--- config.mk ---
export PLATFORM = ihp-sg13g2
export DESIGN_NAME = voice_scheduler_flat
export DESIGN_NICKNAME = d
export VERILOG_FILES = /design/src/rtl/voice_scheduler_if.sv /design/src/rtl/voice_scheduler.sv /design/src/flat_wrapper.sv
export SDC_FILE = /design/constraint.sdc
export NUM_CORES = 1
export LEC_CHECK = 0
export BUFFER_PORTS_ARGS = -buffer_cell sg13g2_buf_2
export CAP_MARGIN = 30
export CORE_ASPECT_RATIO = 0.8
export CORE_MARGIN = 24
export CORE_UTILIZATION = 55
export CTS_CLUSTER_SIZE = 6
export DETAILED_ROUTE_END_ITERATION = 12
export GPL_ROUTABILITY_DRIVEN = 0
export PLACE_DENSITY_LB_ADDON = 0.08
export SLEW_MARGIN = 5
export SYNTH_ARGS = -nofsm -noshare
export SYNTH_HDL_FRONTEND = slang
export SYNTH_SLANG_ARGS = --single-unit
--- constraint.sdc ---
create_clock -name clk -period 2.4 [get_ports clk]
set_input_delay 0 -clock clk [delete_from_list [all_inputs] [get_ports clk]]
set_output_delay 0 -clock clk [all_outputs]
set_load 0.02 [all_outputs]
--- src/rtl/voice_scheduler_if.sv ---
// ---------------------------------------------------------------------------
// voice_scheduler_if
// Groups the key-event handshake and the per-voice output bus of the
// polyphony controller.
//   ev_valid/ev_ready/ev_press/ev_note : key event handshake (master -> slave)
//   voice_note   : NVOICE x 8-bit note codes, voice i at [8i+7:8i]
//   voice_gain   : NVOICE x GAIN_W envelope gains, voice i at [GAIN_W*i +: GAIN_W]
//   voice_active : one bit per voice, set while the voice is not idle
//   notescount   : number of active voices
// The scheduler uses the slave modport; the event source uses master.
// ---------------------------------------------------------------------------
interface voice_scheduler_if #(
    parameter int NVOICE = 3,
    parameter int GAIN_W = 5
);
    logic                            ev_valid;
    logic                            ev_ready;
    logic                            ev_press;
    logic [7:0]                      ev_note;
    logic [NVOICE*8-1:0]             voice_note;
    logic [NVOICE*GAIN_W-1:0]        voice_gain;
    logic [NVOICE-1:0]               voice_active;
    logic [$clog2(NVOICE+1)-1:0]     notescount;

    modport master (
        output ev_valid, ev_press, ev_note,
        input  ev_ready, voice_note, voice_gain, voice_active, notescount
    );

    modport slave (
        input  ev_valid, ev_press, ev_note,
        output ev_ready, voice_note, voice_gain, voice_active, notescount
    );
endinterface

--- src/rtl/voice_scheduler.sv ---
// ---------------------------------------------------------------------------
// voice_scheduler
// Polyphony controller: assigns pressed keys to NVOICE tone voices and runs
// an attack/sustain/release gain envelope per voice.
// Ports:
//   clk     : system clock
//   reset_n : asynchronous active-low reset
//   bus     : voice_scheduler_if.slave (event handshake + per-voice outputs)
// An accepted event is latched in WAIT and applied one clock later in APPLY,
// so ev_ready drops for exactly one cycle per event.
// ---------------------------------------------------------------------------
module voice_scheduler #(
    parameter int NVOICE  = 3,
    parameter int GAIN_W  = 5,
    parameter int ATK_DIV = 78125,
    parameter int REL_DIV = 312500
) (
    input  logic                    clk,
    input  logic                    reset_n,
    voice_scheduler_if.slave        bus
);

    localparam int CNT_W  = $clog2(NVOICE + 1);
    localparam int VIDX_W = (NVOICE > 1) ? $clog2(NVOICE) : 1;
    localparam int ATK_W  = (ATK_DIV > 1) ? $clog2(ATK_DIV) : 1;
    localparam int REL_W  = (REL_DIV > 1) ? $clog2(REL_DIV) : 1;

    localparam logic [GAIN_W-1:0] GMAX     = '1;
    localparam logic [ATK_W-1:0]  ATK_LAST = ATK_W'(ATK_DIV - 1);
    localparam logic [REL_W-1:0]  REL_LAST = REL_W'(REL_DIV - 1);
    localparam logic [VIDX_W-1:0] VLAST    = VIDX_W'(NVOICE - 1);

    typedef enum logic {S_WAIT, S_APPLY} fsm_t;
    typedef enum logic [1:0] {V_IDLE, V_ATTACK, V_SUSTAIN, V_RELEASE} vstate_t;
    typedef enum logic [1:0] {K_RETRIG, K_NEW, K_REL} kind_t;

    // ---------------- prescalers (free running) ----------------
    logic [ATK_W-1:0] r_atk_cnt;
    logic [REL_W-1:0] r_rel_cnt;
    logic             w_atk_tick;
    logic             w_rel_tick;

    assign w_atk_tick = (r_atk_cnt == ATK_LAST);
    assign w_rel_tick = (r_rel_cnt == REL_LAST);

    always_ff @(posedge clk or negedge reset_n) begin
        if (!reset_n) begin
            r_atk_cnt <= '0;
            r_rel_cnt <= '0;
        end else begin
            r_atk_cnt <= w_atk_tick ? '0 : r_atk_cnt + 1'b1;
            r_rel_cnt <= w_rel_tick ? '0 : r_rel_cnt + 1'b1;
        end
    end

    // ---------------- event FSM ----------------
    fsm_t r_fsm;
    fsm_t w_fsm_next;
    logic w_ev_ready;
    logic w_apply;
    logic w_accept;

    always_ff @(posedge clk or negedge reset_n) begin
        if (!reset_n) r_fsm <= S_WAIT;
        else          r_fsm <= w_fsm_next;
    end

    always_comb begin
        w_fsm_next = r_fsm;
        case (r_fsm)
            S_WAIT:  if (bus.ev_valid) w_fsm_next = S_APPLY;
            S_APPLY: w_fsm_next = S_WAIT;
            default: w_fsm_next = S_WAIT;
        endcase
    end

    always_comb begin
        w_ev_ready = (r_fsm == S_WAIT);
        w_apply    = (r_fsm == S_APPLY);
    end

    assign w_accept     = bus.ev_valid && w_ev_ready;
    assign bus.ev_ready = w_ev_ready;

    logic       r_ev_press;
    logic [7:0] r_ev_note;

    always_ff @(posedge clk or negedge reset_n) begin
        if (!reset_n) begin
            r_ev_press <= 1'b0;
            r_ev_note  <= '0;
        end else if (w_accept) begin
            r_ev_press <= bus.ev_press;
            r_ev_note  <= bus.ev_note;
        end
    end

    // ---------------- voice registers ----------------
    vstate_t            r_vstate [NVOICE];
    logic [7:0]         r_note   [NVOICE];
    logic [GAIN_W-1:0]  r_gain   [NVOICE];
    logic [NVOICE-1:0]  r_active;
    logic [CNT_W-1:0]   r_count;
    logic [VIDX_W-1:0]  r_steal_ptr;

    vstate_t            w_vstate_next [NVOICE];
    logic [7:0]         w_note_next   [NVOICE];
    logic [GAIN_W-1:0]  w_gain_next   [NVOICE];
    logic [NVOICE-1:0]  w_active_next;
    logic [CNT_W-1:0]   w_count_next;

    // ---------------- target voice selection ----------------
    logic               w_hit_found,  w_idle_found, w_rel_found, w_off_found;
    logic [VIDX_W-1:0]  w_hit_idx,    w_idle_idx,   w_rel_idx,   w_off_idx;
    logic [GAIN_W-1:0]  w_rel_gain;
    logic               w_tgt_valid;
    logic [VIDX_W-1:0]  w_tgt_idx;
    kind_t              w_tgt_kind;
    logic               w_rr_adv;

    always_comb begin
        w_hit_found  = 1'b0;  w_hit_idx  = '0;
        w_idle_found = 1'b0;  w_idle_idx = '0;
        w_rel_found  = 1'b0;  w_rel_idx  = '0;  w_rel_gain = '0;
        w_off_found  = 1'b0;  w_off_idx  = '0;
        for (int i = 0; i < NVOICE; i++) begin
            if (!w_hit_found && r_vstate[i] != V_IDLE && r_note[i] == r_ev_note) begin
                w_hit_found = 1'b1;
                w_hit_idx   = VIDX_W'(i);
            end
            if (!w_idle_found && r_vstate[i] == V_IDLE) begin
                w_idle_found = 1'b1;
                w_idle_idx   = VIDX_W'(i);
            end
            // Strict '<' keeps the lowest index on equal gains.
            if (r_vstate[i] == V_RELEASE && (!w_rel_found || r_gain[i] < w_rel_gain)) begin
                w_rel_found = 1'b1;
                w_rel_idx   = VIDX_W'(i);
                w_rel_gain  = r_gain[i];
            end
            if (!w_off_found && (r_vstate[i] == V_ATTACK || r_vstate[i] == V_SUSTAIN)
                && r_note[i] == r_ev_note) begin
                w_off_found = 1'b1;
                w_off_idx   = VIDX_W'(i);
            end
        end
    end

    always_comb begin
        w_tgt_valid = 1'b0;
        w_tgt_idx   = '0;
        w_tgt_kind  = K_NEW;
        w_rr_adv    = 1'b0;
        // Note 0x00 is consumed without effect.
        if (w_apply && r_ev_note != 8'h00) begin
            if (r_ev_press) begin
                w_tgt_valid = 1'b1;
                if (w_hit_found) begin
                    w_tgt_idx  = w_hit_idx;
                    w_tgt_kind = K_RETRIG;
                end else if (w_idle_found) begin
                    w_tgt_idx  = w_idle_idx;
                end else if (w_rel_found) begin
                    w_tgt_idx  = w_rel_idx;
                end else begin
                    w_tgt_idx  = r_steal_ptr;
                    w_rr_adv   = 1'b1;
                end
            end else if (w_off_found) begin
                w_tgt_valid = 1'b1;
                w_tgt_idx   = w_off_idx;
                w_tgt_kind  = K_REL;
            end
        end
    end

    // ---------------- per-voice next state ----------------
    always_comb begin
        w_count_next  = '0;
        w_active_next = '0;
        for (int i = 0; i < NVOICE; i++) begin
            w_vstate_next[i] = r_vstate[i];
            w_note_next[i]   = r_note[i];
            w_gain_next[i]   = r_gain[i];
            case (r_vstate[i])
                V_ATTACK: if (w_atk_tick) begin
                    // Saturate at GMAX; reaching it ends the attack.
                    if (r_gain[i] >= GMAX - 1'b1) begin
                        w_gain_next[i]   = GMAX;
                        w_vstate_next[i] = V_SUSTAIN;
                    end else begin
                        w_gain_next[i]   = r_gain[i] + 1'b1;
                    end
                end
                V_RELEASE: if (w_rel_tick) begin
                    // Saturate at 0; reaching it frees the voice.
                    if (r_gain[i] <= GAIN_W'(1)) begin
                        w_gain_next[i]   = '0;
                        w_vstate_next[i] = V_IDLE;
                        w_note_next[i]   = '0;
                    end else begin
                        w_gain_next[i]   = r_gain[i] - 1'b1;
                    end
                end
                default: ;
            endcase
            // The event overrides any envelope step on its own voice.
            if (w_tgt_valid && w_tgt_idx == VIDX_W'(i)) begin
                w_gain_next[i] = r_gain[i];
                w_note_next[i] = r_note[i];
                case (w_tgt_kind)
                    K_RETRIG: w_vstate_next[i] = V_ATTACK;
                    K_REL:    w_vstate_next[i] = V_RELEASE;
                    default: begin
                        w_vstate_next[i] = V_ATTACK;
                        w_note_next[i]   = r_ev_note;
                        w_gain_next[i]   = '0;
                    end
                endcase
            end
            w_active_next[i] = (w_vstate_next[i] != V_IDLE);
            w_count_next     = w_count_next + CNT_W'(w_active_next[i]);
        end
    end

    always_ff @(posedge clk or negedge reset_n) begin
        if (!reset_n) begin
            for (int i = 0; i < NVOICE; i++) begin
                r_vstate[i] <= V_IDLE;
                r_note[i]   <= '0;
                r_gain[i]   <= '0;
            end
            r_active    <= '0;
            r_count     <= '0;
            r_steal_ptr <= '0;
        end else begin
            for (int i = 0; i < NVOICE; i++) begin
                r_vstate[i] <= w_vstate_next[i];
                r_note[i]   <= w_note_next[i];
                r_gain[i]   <= w_gain_next[i];
            end
            r_active <= w_active_next;
            r_count  <= w_count_next;
            if (w_rr_adv)
                r_steal_ptr <= (r_steal_ptr == VLAST) ? '0 : r_steal_ptr + 1'b1;
        end
    end

    // ---------------- output packing ----------------
    for (genvar gi = 0; gi < NVOICE; gi++) begin : g_pack
        assign bus.voice_note[8*gi +: 8]           = r_note[gi];
        assign bus.voice_gain[GAIN_W*gi +: GAIN_W] = r_gain[gi];
    end

    assign bus.voice_active = r_active;
    assign bus.notescount   = r_count;

endmodule

--- src/flat_wrapper.sv ---
// flat-port wrapper written by rule: the top's interface ports become plain ports
module voice_scheduler_flat 
#(
    parameter int NVOICE  = 3,
    parameter int GAIN_W  = 5,
    parameter int ATK_DIV = 78125,
    parameter int REL_DIV = 312500
)
  (clk, reset_n, bus_ev_valid, bus_ev_press, bus_ev_note, bus_ev_ready, bus_voice_note, bus_voice_gain, bus_voice_active, bus_notescount);
  voice_scheduler_if #(.NVOICE(NVOICE), .GAIN_W(GAIN_W)) bus_i ();
  input  logic clk;
  input  logic reset_n;
  input wire logic [$bits(bus_i.ev_valid)-1:0] bus_ev_valid;
  input wire logic [$bits(bus_i.ev_press)-1:0] bus_ev_press;
  input wire logic [$bits(bus_i.ev_note)-1:0] bus_ev_note;
  output wire logic [$bits(bus_i.ev_ready)-1:0] bus_ev_ready;
  output wire logic [$bits(bus_i.voice_note)-1:0] bus_voice_note;
  output wire logic [$bits(bus_i.voice_gain)-1:0] bus_voice_gain;
  output wire logic [$bits(bus_i.voice_active)-1:0] bus_voice_active;
  output wire logic [$bits(bus_i.notescount)-1:0] bus_notescount;
  assign bus_i.ev_valid = bus_ev_valid;
  assign bus_i.ev_press = bus_ev_press;
  assign bus_i.ev_note = bus_ev_note;
  assign bus_ev_ready = bus_i.ev_ready;
  assign bus_voice_note = bus_i.voice_note;
  assign bus_voice_gain = bus_i.voice_gain;
  assign bus_voice_active = bus_i.voice_active;
  assign bus_notescount = bus_i.notescount;
  voice_scheduler #(.NVOICE(NVOICE), .GAIN_W(GAIN_W), .ATK_DIV(ATK_DIV), .REL_DIV(REL_DIV)) u_core (.clk(clk), .reset_n(reset_n), .bus(bus_i));
endmodule
==> results.ini, run 1 <==
[sta]
worst_slew_pin_slew_ps=395
fin_crit_sh_pct=98.3
whs_ps=42.2
skew_ps=12.8
drv_slew=0
period_needed_ps=2360
final_hold_viol_count=0
setup_viol=0
layout_setup_ws_ps=41.5
relSlewSlack_pct=84.3
drv_fanout=1
max_freq_mhz=424

[critical_path]
worstPathRequired_ps=2550
cp-start-kind=flip-flop
ff2ff_path_depth=12
critPathKind=reg2reg
cp-end-kind=flip-flop
critPathArrivalTime_ps=2510
path_max_fanout=8

[floorplanning]
taps=0
die_height_um=174
die_area_um2=35700
core_um2=19000
rows=32
die_w_um=205
ios=57
initial_core_util_pct=57.4

[pwr]
ir_drop_uv=14400
p_leak_nw=489
power_density_nw_per_um2=417

[grt]
grt_overflow=0
antenna_found_initial=0
grt_first_pass_wirelength_mm=34.1
grt_pass1_vias=5178
grt_usage_pct=8.17
grt_start_max_net_pins=17

[final_layout]
final_cell_mix=dfrbpq_1 (97), nand2_1 (78), o21ai_1 (74), inv_1 (66), buf_1 (64)
antenna_cells=0
drive_gt1_share_pct=11.3
fillCellCount=966
fin_cells=831
layout.nets=831
final_common_cell=dfrbpq_1
post-route-util_pct=65.0
area_growth_pct=13.3

[cts]
clock-sinks=98
clkTransAtPathRegs_ps=30
cts_max_level=4
clock_path_buffers=2
clkLatencyLatePin_ps=300
cts_tree=built
cts-root-buf=buf_8
cts_buffers=17

[logic_synthesis]
yosys_warnings=1
synthCells=721
seq_area_frac_synth_pct=44.1
syn_area_um2=10900
synth_cell_types=35
synth_nets=733
yosys_register_bits=98
avgSynthCellArea_um2=15.1

[detailed_routing]
dr.pass1.iters=4
totalWireLength_mm=21.7
viasPerCell=6.38
drc=0
drtIter0Drc=329
via_count=5298
post_drt_wl_per_cell_um=26.2
ant_nets=0

[placement]
port_buffers=56
pre_cts_ws_ps=57.2
dp_cells=780
dp_hpwl_mm=16.7

[job]
maxCapViolations=0

[min_path]
hp-class=in2reg
hold_depth=3

[run_status]
violations=max-fanout violations
status=complete, but fails checks

repair_timing:
item,CTS,global route
hold buffers,10,0
endpoints found under the hold margin,12,0
setup buffers,0,10
setup endpoints to repair,0,40
gates resized for setup,0,11
path summary, 6_finish.rpt:
path / start / slack [ps] / to
worst max-delay path: u_core.r_vstate[5] / 40 / u_core.bus.voice_note[4]
worst min-delay path: bus_ev_valid / 40 / u_core.r_ev_note[5]
worst max register to register: u_core.r_vstate[5] / 40 / u_core.bus.voice_note[4]
worst min register to register: u_core.r_rel_cnt[11] / 280 / u_core.r_rel_cnt[11]
max in group asynchronous: reset_n / 1450 / u_core.r_rel_cnt[7]
min in group asynchronous: reset_n / 300 / u_core.bus.voice_gain[0]
final cells by class:
cell class | instances | area (um2) | area share [%]
clock buffer | 17 | 749 | 6.07
clock inverter | 14 | 76.2 | 0.618
inverter | 52 | 283 | 2.29
multi-input combinational | 511 | 5170 | 41.9
sequential | 98 | 4800 | 38.9
timing repair buffer | 139 | 1260 | 10.2
state kept, by name, indices dropped and copies added (netlist names):
signal                   count
u_core.r_rel_cnt            19
u_core.r_ev_press            1
u_core.r_steal_ptr           2
u_core.r_ev_note             8
u_core.bus.voice_note       24
u_core.r_fsm                 1
u_core.r_vstate              6
u_core.bus.voice_gain       15
u_core.bus.notescount        2
u_core.bus.voice_active      3
u_core.r_atk_cnt            17
kinds of logic (layout without fill, tap and decap cells):
kind of cell	count (synthesis)	after routing	share of synthesized area, %
AOI/OAI and AO/OA	133	133	12.0
xor gates and xnor gates	65	65	8.66
buffers and inverters	112	222	8.55
DFF	98	98	44.1
muxes	15	15	2.50
and+or+nand+nor	298	298	24.2
power breakdown:
group | internal [mW] | switching [mW]
Sequential | 2.53 | 0.161
Combinational | 0.386 | 0.539
Clock | 1.02 | 0.513
Total | 3.93 | 1.21
Yosys cell counts:
library cell,number,area [um2]
a21o_1,10,127
a21o_2,1,14.5
a21oi_1,31,281
a21oi_2,1,14.5
a221oi_1,7,102
a22oi_1,9,97.6
and2_1,11,99.8
and3_1,1,12.7
and4_1,4,58.1
buf_1,36,261
buf_2,8,72.6
buf_4,7,102
buf_8,9,212
dfrbpq_1,98,4800
inv_1,52,283
mux2_1,15,272
nand2_1,79,573
nand2_2,2,21.8
nand2b_1,15,136
nand3_1,32,290
nand3b_1,8,102
nand4_1,24,261
nor2_1,60,435
nor2_2,1,10.9
nor2b_1,13,118
nor2b_2,1,12.7
nor3_1,20,181
nor3_2,2,32.7
nor4_1,11,120
o21ai_1,74,671
or2_1,5,45.4
or3_1,3,38.1
or4_1,6,87.1
xnor2_1,36,523
xor2_1,29,421
layer usage:
layer / wire length (um) / vias up / global-route usage [%] / share of wire (%)
Metal1: - / 2703 / - / -
Metal2: 11400 / 2435 / 20.4 / 52
Metal3: 9620 / 155 / 13.0 / 44
Metal4: 701 / 5 / 0 / 3.2
Metal5: 33 / - / 0 / 0.15
per-stage QoR:
| step | TNS, ps | cell area, um2 | total power [mW] |
|---|---|---|---|
| after floorplan | 0 | 10900 | 3.30 |
| after global placement | 0 | 11200 | 3.59 |
| after detailed placement | 0 | 11200 | 3.61 |
| after CTS | 0 | 12200 | 5.15 |
| after global routing | -480 | 12300 | 5.36 |
| final | 0 | 12300 | 5.14 |
worst max-delay path, stage by stage (launching register included):
cell,delay [ps]
dfrbpq_1,200
buf_1,170
and2_1,210
and2_1,220
or4_1,140
and4_1,190
nand4_1,130
o21ai_1,270
a21o_1,230
nor3_2,60
buf_8,90
a21o_2,190
o21ai_1,130
Power figures use the tool's default switching activity.
==> run 2, diff against run 1 <==
Settings changed: CELL_PAD_IN_SITES_DETAIL_PLACEMENT set to 1, CELL_PAD_IN_SITES_GLOBAL_PLACEMENT set to 2, CORE_UTILIZATION 55 to 40, SETUP_SLACK_MARGIN set to 0.05.
==> run 2 against run 1 <==
  * The run still ends with max-fanout violations unresolved
  * Sequential power hardly changed
  * Maximum frequency grew 6.9%
  * Sequential share of layout area is 0.44 points lower
  * Hold slack gained 200 ps
  * Non-clock buffer count is 17 higher
  * Largest power group unchanged
  * Largest cell class unchanged
  * Total power is 1.0% higher
  * Final cell count up 2.0%
  * Utilization decreased by 18 points
  * Clock power is essentially flat
  * Critical path depth up 2
==> results.ini, run 2 (same netlist as run 1, synthesis figures left out) <==
[run_status]
status=complete, but fails checks
violations=max-fanout violations

[floorplanning]
die_height_um=196  ; +12%
rows=38  ; +19%
taps=0  ; unchanged
ios=57  ; unchanged
die_area_um2=45500  ; +27%
initial_core_util_pct=41.1  ; -16 points
die_w_um=232  ; +13%
core_um2=26500  ; +39%

[min_path]
hp-class=in2reg

[final_layout]
antenna_cells=0  ; unchanged
layout.nets=848  ; +2.0%
area_growth_pct=14.7
final_common_cell=dfrbpq_1
design_area_um2=12500  ; +1.3%
largest_register_ffs=24  ; unchanged
fillCellCount=1846  ; +91%
drive_gt1_share_pct=12.9  ; +1.5 points
final_cell_mix=dfrbpq_1 (94), nand2_1 (79), o21ai_1 (74), buf_1 (72), buf_2 (71)

[cts]
clock-sinks=98  ; unchanged
cts_buffers=17  ; unchanged
clock_path_buffers=2  ; unchanged
clkTransAtPathRegs_ps=30  ; about the same
clkLatencyLatePin_ps=310  ; about the same
cts_tree=built
cts-root-buf=buf_8
cts_max_level=4  ; unchanged

[detailed_routing]
drc=0  ; unchanged
dr.pass1.iters=6  ; +2
via_count=5345  ; +0.89%
viasPerCell=6.30  ; -1.1%
dr_wl_metal4_um=379  ; -46%
drtIter0Drc=251  ; -24%
post_drt_wl_per_cell_um=29.3  ; +12%
wl_metal2_mm=13.5  ; +19%
topRoutingLayerUsed=Metal4
wl_metal3_mm=10.9  ; +13%
ant_nets=0  ; unchanged
totalWireLength_mm=24.8  ; +14%

[grt]
grt_pass1_vias=5698  ; +10%
grt_usage_pct=7.29  ; -0.88 points
grt_first_pass_wirelength_mm=38.8  ; +14%
grt_overflow=0  ; unchanged
grt_start_max_net_pins=17  ; unchanged
antenna_found_initial=0  ; unchanged

[pwr]
seqPwrFrac_pct=51.8  ; -0.5 points
internal_power_mw=3.94  ; +0.21%
p_sw_mw=1.26  ; +3.6%
sw_frac_of_total_pct=24.2  ; +0.60 points
power_density_nw_per_um2=416  ; -0.23%
power.clock.fraction_pct=29.7  ; about the same
pwr-share-comb_pct=18.5  ; +0.5 points
p_leak_nw=864  ; +77%
ir_drop_uv=9190  ; -36%

[critical_path]
cp-start-kind=flip-flop
critPathKind=reg2reg
critPathTopFamily=simple AND/OR/NAND/NOR gates
path_cells=nand2_2 -> or4_1 -> a22oi_1 -> buf_1 -> buf_2 -> or4_1 -> nand4_1 -> a221oi_1 -> o21ai_1 -> a21o_1 -> nor3_2 -> buf_8 -> nor2_1 -> mux2_1
crit_path_top_delay_cell=or4_1
cpMostUsedCell=or4_1
cp-end-kind=flip-flop
path_buf_inv=3  ; +1
path_max_fanout=5  ; -3
max_stage_delay_ps=220  ; -50 ps
critPathArrivalTime_ps=2390  ; -120 ps
worstPathRequired_ps=2580  ; +30 ps

[sta]
drv_slew=0  ; unchanged
setup_viol=0  ; unchanged
whs_ps=238  ; +196 ps
final_hold_viol_count=0  ; unchanged
worst_slew_pin_slew_ps=453  ; +58.2 ps
relSlewSlack_pct=81.9  ; -2.3 points
period_needed_ps=2210  ; -153 ps
max_freq_mhz=453  ; +6.9%
rsz0062_at_grt=yes
tns_ps=0  ; unchanged
skew_ps=10.9  ; -1.95 ps
fin_crit_sh_pct=91.9  ; -6.4 points
drv_fanout=1  ; unchanged

[job]
maxCapViolations=0  ; unchanged

[placement]
port_buffers=56  ; unchanged
place_area_um2=11300  ; +0.78%
dp_hpwl_mm=19.3  ; +16%

-- run 2: cell count changes in the layout (fill, tap and decap cells not counted), sizes merged --
| cell | before | now |
|---|---|---|
| buf | 146 | 162 |
| dlygate4sd3 | 10 | 11 |
-- run 2: routing by layer --
metal / vias to the layer above / track usage (%)
Metal1: 2743 / -
Metal2: 2544 / 18.0
Metal3: 58 / 11.7
Metal4: 0 / 0.133
Metal5: - / 0
-- run 2: area by class of cell --
class	instances	area [um2]	share of cell area, %
Inverter	52	283	2.27
Multi-Input combinational cell	511	5180	41.5
Sequential cell	98	4810	38.5
Timing Repair Buffer	156	1390	11.2
Clock buffer	17	749	6.00
Clock inverter	14	76.2	0.610
-- run 2: power by group through the flow --
stage | Combinational, mW | Sequential, mW | Clock [mW]
after floorplan | 0.544 | 2.76 | 0
after detailed placement | 0.936 | 2.72 | 0
after global placement | 0.906 | 2.71 | 0
after global routing | 1.06 | 2.72 | 1.64
final | 0.962 | 2.69 | 1.54
after CTS | 0.949 | 2.70 | 1.57
-- run 2: worst paths after layout --
check                                            end  depth (start not counted)  slack, ps            startpoint
max                         u_core.bus.voice_gain[4]                         14        190    u_core.r_vstate[4]
min                              u_core.r_ev_note[7]                          4        240        bus_ev_note[7]
max reg2reg                 u_core.bus.voice_gain[4]                         14        190    u_core.r_vstate[4]
min reg2reg                     u_core.r_rel_cnt[11]                          1        280  u_core.r_rel_cnt[11]
max in group asynchronous  u_core.bus.voice_note[11]                          5       1360               reset_n
min in group asynchronous   u_core.bus.voice_gain[8]                          2        340               reset_n
-- run 2: repair_timing --
item	4_1_cts	5_1_grt
resized for setup	0	25
setup endpoints to repair	0	40
setup buffers	0	15
endpoints found under the hold margin	15	0
hold buffers	11	0
-- run 2: worst reg2reg max path, stage delays in order, from the launching register on --
cell	delay, ps
dfrbpq_1	200
nand2_2	60
or4_1	220
a22oi_1	200
buf_1	130
buf_2	90
or4_1	80
nand4_1	160
a221oi_1	180
o21ai_1	140
a21o_1	160
nor3_2	190
buf_8	130
nor2_1	30
mux2_1	110
-- run 2: through the flow --
step / total power [mW] / setup slack (ps) / util (%) / std cells
final: 5.19 / 195 / 47.2 / 848
after global routing: 5.42 / 35.9 / 47.2 / 848
after CTS: 5.22 / 58.9 / 46.5 / 833
after detailed placement: 3.65 / 82.1 / 42.7 / 791
after global placement: 3.62 / 153 / 42.7 / 791
after floorplan: 3.30 / 311 / - / 721
==> run 3, diff against run 2 <==
Settings changed: CORE_MARGIN 24 to 20, PLACE_DENSITY set to 0.9, PLACE_DENSITY_LB_ADDON 0.08 to not set.
==> run 3 against run 2 <==
  * The flow still finishes with violations (max-fanout violations)
  * Critical path depth unchanged
  * Utilization rose by 0.14 points
  * Total power up 0.15%
  * Maximum frequency fell by 4.5%
  * Sequential power is essentially flat
  * Critical endpoint is now u_core.bus.voice_gain[3]
  * Die area decreased by 7.4%
==> results.ini, run 3 (same netlist as run 1, synthesis figures left out) <==
[run_status]
status=complete, but fails checks
violations=max-fanout violations

[cts]
cts-root-buf=buf_8
cts_max_level=4  ; unchanged
clkLatencyLatePin_ps=300  ; about the same
clock_path_buffers=2  ; unchanged
clkTransAtPathRegs_ps=30  ; about the same
cts_tree=built
clock-sinks=98  ; unchanged
cts_buffers=17  ; unchanged

[critical_path]
crit_path_end=u_core.bus.voice_gain[3]
crit_path_top_delay_cell=a221oi_1
critPathKind=reg2reg
r2r_end=u_core.bus.voice_gain[3]
path_cells=buf_2 -> and2_1 -> buf_2 -> buf_1 -> nand3b_1 -> mux2_1 -> a221oi_1 -> buf_1 -> o21ai_1 -> a21o_1 -> nor3_2 -> buf_2 -> nor3_1 -> nand2b_1
max_stage_delay_ps=230  ; about the same
r2r_setup_slack_ps=90  ; -100 ps
worstReg2RegStart=u_core.r_vstate[5]
ff2ff_path_depth=14  ; unchanged
cpMostUsedCell=buf_2
critPathArrivalTime_ps=2470  ; +80 ps
worstPathRequired_ps=2560  ; -20 ps
path_max_fanout=8  ; +3
cp-end-kind=flip-flop
cp-start-kind=flip-flop
cp-startpoint=u_core.r_vstate[5]

[floorplanning]
die_w_um=224  ; -3.4%
die_height_um=188  ; -4.1%
taps=0  ; unchanged
die_area_um2=42100  ; -7.4%
initial_core_util_pct=41.1  ; unchanged
rows=38  ; unchanged
core_um2=26500  ; unchanged
ios=57  ; unchanged

[detailed_routing]
post_drt_wl_per_cell_um=29.0  ; -1.0%
via_count=5393  ; +0.90%
drc=0  ; unchanged
ant_nets=0  ; unchanged
drtIter0Drc=306  ; +22%
viasPerCell=6.31  ; +0.19%
totalWireLength_mm=24.7  ; -0.32%
dr.pass1.iters=4  ; -2

[grt]
grt_use_metal4_pct=0.0826  ; -0.050 points
grt_pass1_vias=5599  ; -1.7%
grt_start_max_net_pins=17  ; unchanged
gr-max-usage-layer=Metal2
antenna_found_initial=0  ; unchanged
grt_first_pass_wirelength_mm=38.5  ; -0.63%
grt_overflow=0  ; unchanged
metal2_usage_pct=19.7  ; +1.8 points
grt_use_metal3_pct=11.8  ; +0.052 points
grt_usage_pct=7.67  ; +0.38 points

[min_path]
hp-class=in2reg

[pwr]
p_leak_nw=850  ; -1.6%
finalPower_mw=5.20  ; +0.15%
power_density_nw_per_um2=415  ; -0.15%
ir_drop_uv=9620  ; +4.8%

[placement]
place_area_um2=11300  ; -0.31%
dp_cells=787  ; -0.51%
dp_hpwl_mm=18.7  ; -3.3%
pre_cts_ws_ps=3.11  ; -79.0 ps
port_buffers=56  ; unchanged

[final_layout]
drive_gt1_share_pct=11.8  ; -1.0 points
final_common_cell=dfrbpq_1
design_area_um2=12500  ; +0.30%
final_cell_mix=dfrbpq_1 (96), buf_1 (81), nand2_1 (78), o21ai_1 (74)
fin_cells=854  ; +0.71%
post-route-util_pct=47.3  ; +0.14 points
layout.nets=854  ; +0.71%
antenna_cells=0  ; unchanged
area_growth_pct=15.1
largest_register_ffs=24  ; unchanged

[sta]
setup_viol=0  ; unchanged
max_freq_mhz=433  ; -4.5%
period_needed_ps=2310  ; +104 ps
worst_slew_pin_slew_ps=549  ; +96.1 ps
fin_crit_sh_pct=96.2  ; +4.3 points
final_hold_viol_count=0  ; unchanged
relSlewSlack_pct=78.1  ; -3.8 points
whs_ps=248  ; +9.56 ps
layout_setup_ws_ps=90.9  ; -104 ps
drv_slew=0  ; unchanged
drv_fanout=1  ; unchanged
skew_ps=6.22  ; -4.68 ps
tns_ps=0  ; unchanged

[job]
maxCapViolations=0  ; unchanged

[run 3: changes by cell type in the layout (fill, tap and decap cells not counted), sizes merged]
cell / before / now
buf: 162 / 166
dlygate4sd3: 11 / 13
[run 3: worst min-delay path by stage]
stage,slack (ps),cells after the start,startpoint,end
final,250,4,bus_ev_note[4],u_core.r_ev_note[4]
after global placement,160,3,bus_ev_note[6],u_core.r_ev_note[6]
after floorplan,100,0,reset_n,u_core.bus.notescount[0]
after global routing,240,4,bus_ev_note[6],u_core.r_ev_note[6]
after CTS,220,4,bus_ev_note[1],u_core.r_ev_note[1]
after detailed placement,170,3,bus_ev_note[0],u_core.r_ev_note[0]
[run 3: power by group]
part | internal [mW] | total [mW] | switching [mW]
logic | 0.401 | 0.965 | 0.564
registers | 2.53 | 2.70 | 0.172
clock network | 1.02 | 1.54 | 0.522
[run 3: repair_timing]
action,in CTS,in global routing
pin swaps,0,11
gates resized for setup,3,14
hold endpoints to repair,15,0
setup buffers,0,23
setup endpoints to repair,19,40
hold buffers,13,0
[run 3: cell type report]
class,count,area [um2]
repair buffers,162,1440
inverters,52,283
clock buffers,17,749
flip-flops and latches,98,4800
clock inverters,14,76.2
fillers,1856,13900
multi-input cells,511,5180
[run 3: per-layer routing]
metal / routed length (um) / vias up
Metal5: 0 / -
Metal4: 436 / 0
Metal3: 10400 / 97
Metal2: 13900 / 2546
Metal1: - / 2750
[run 3: critical path: cells and delay by family, from the launching register on]
kind,cells,cell delay [ps]
AO/OA/AOI/OAI,3,530
AND/OR/NAND/NOR,5,590
multiplexers,1,140
buffers and inverters,5,730
flip-flops,1,190
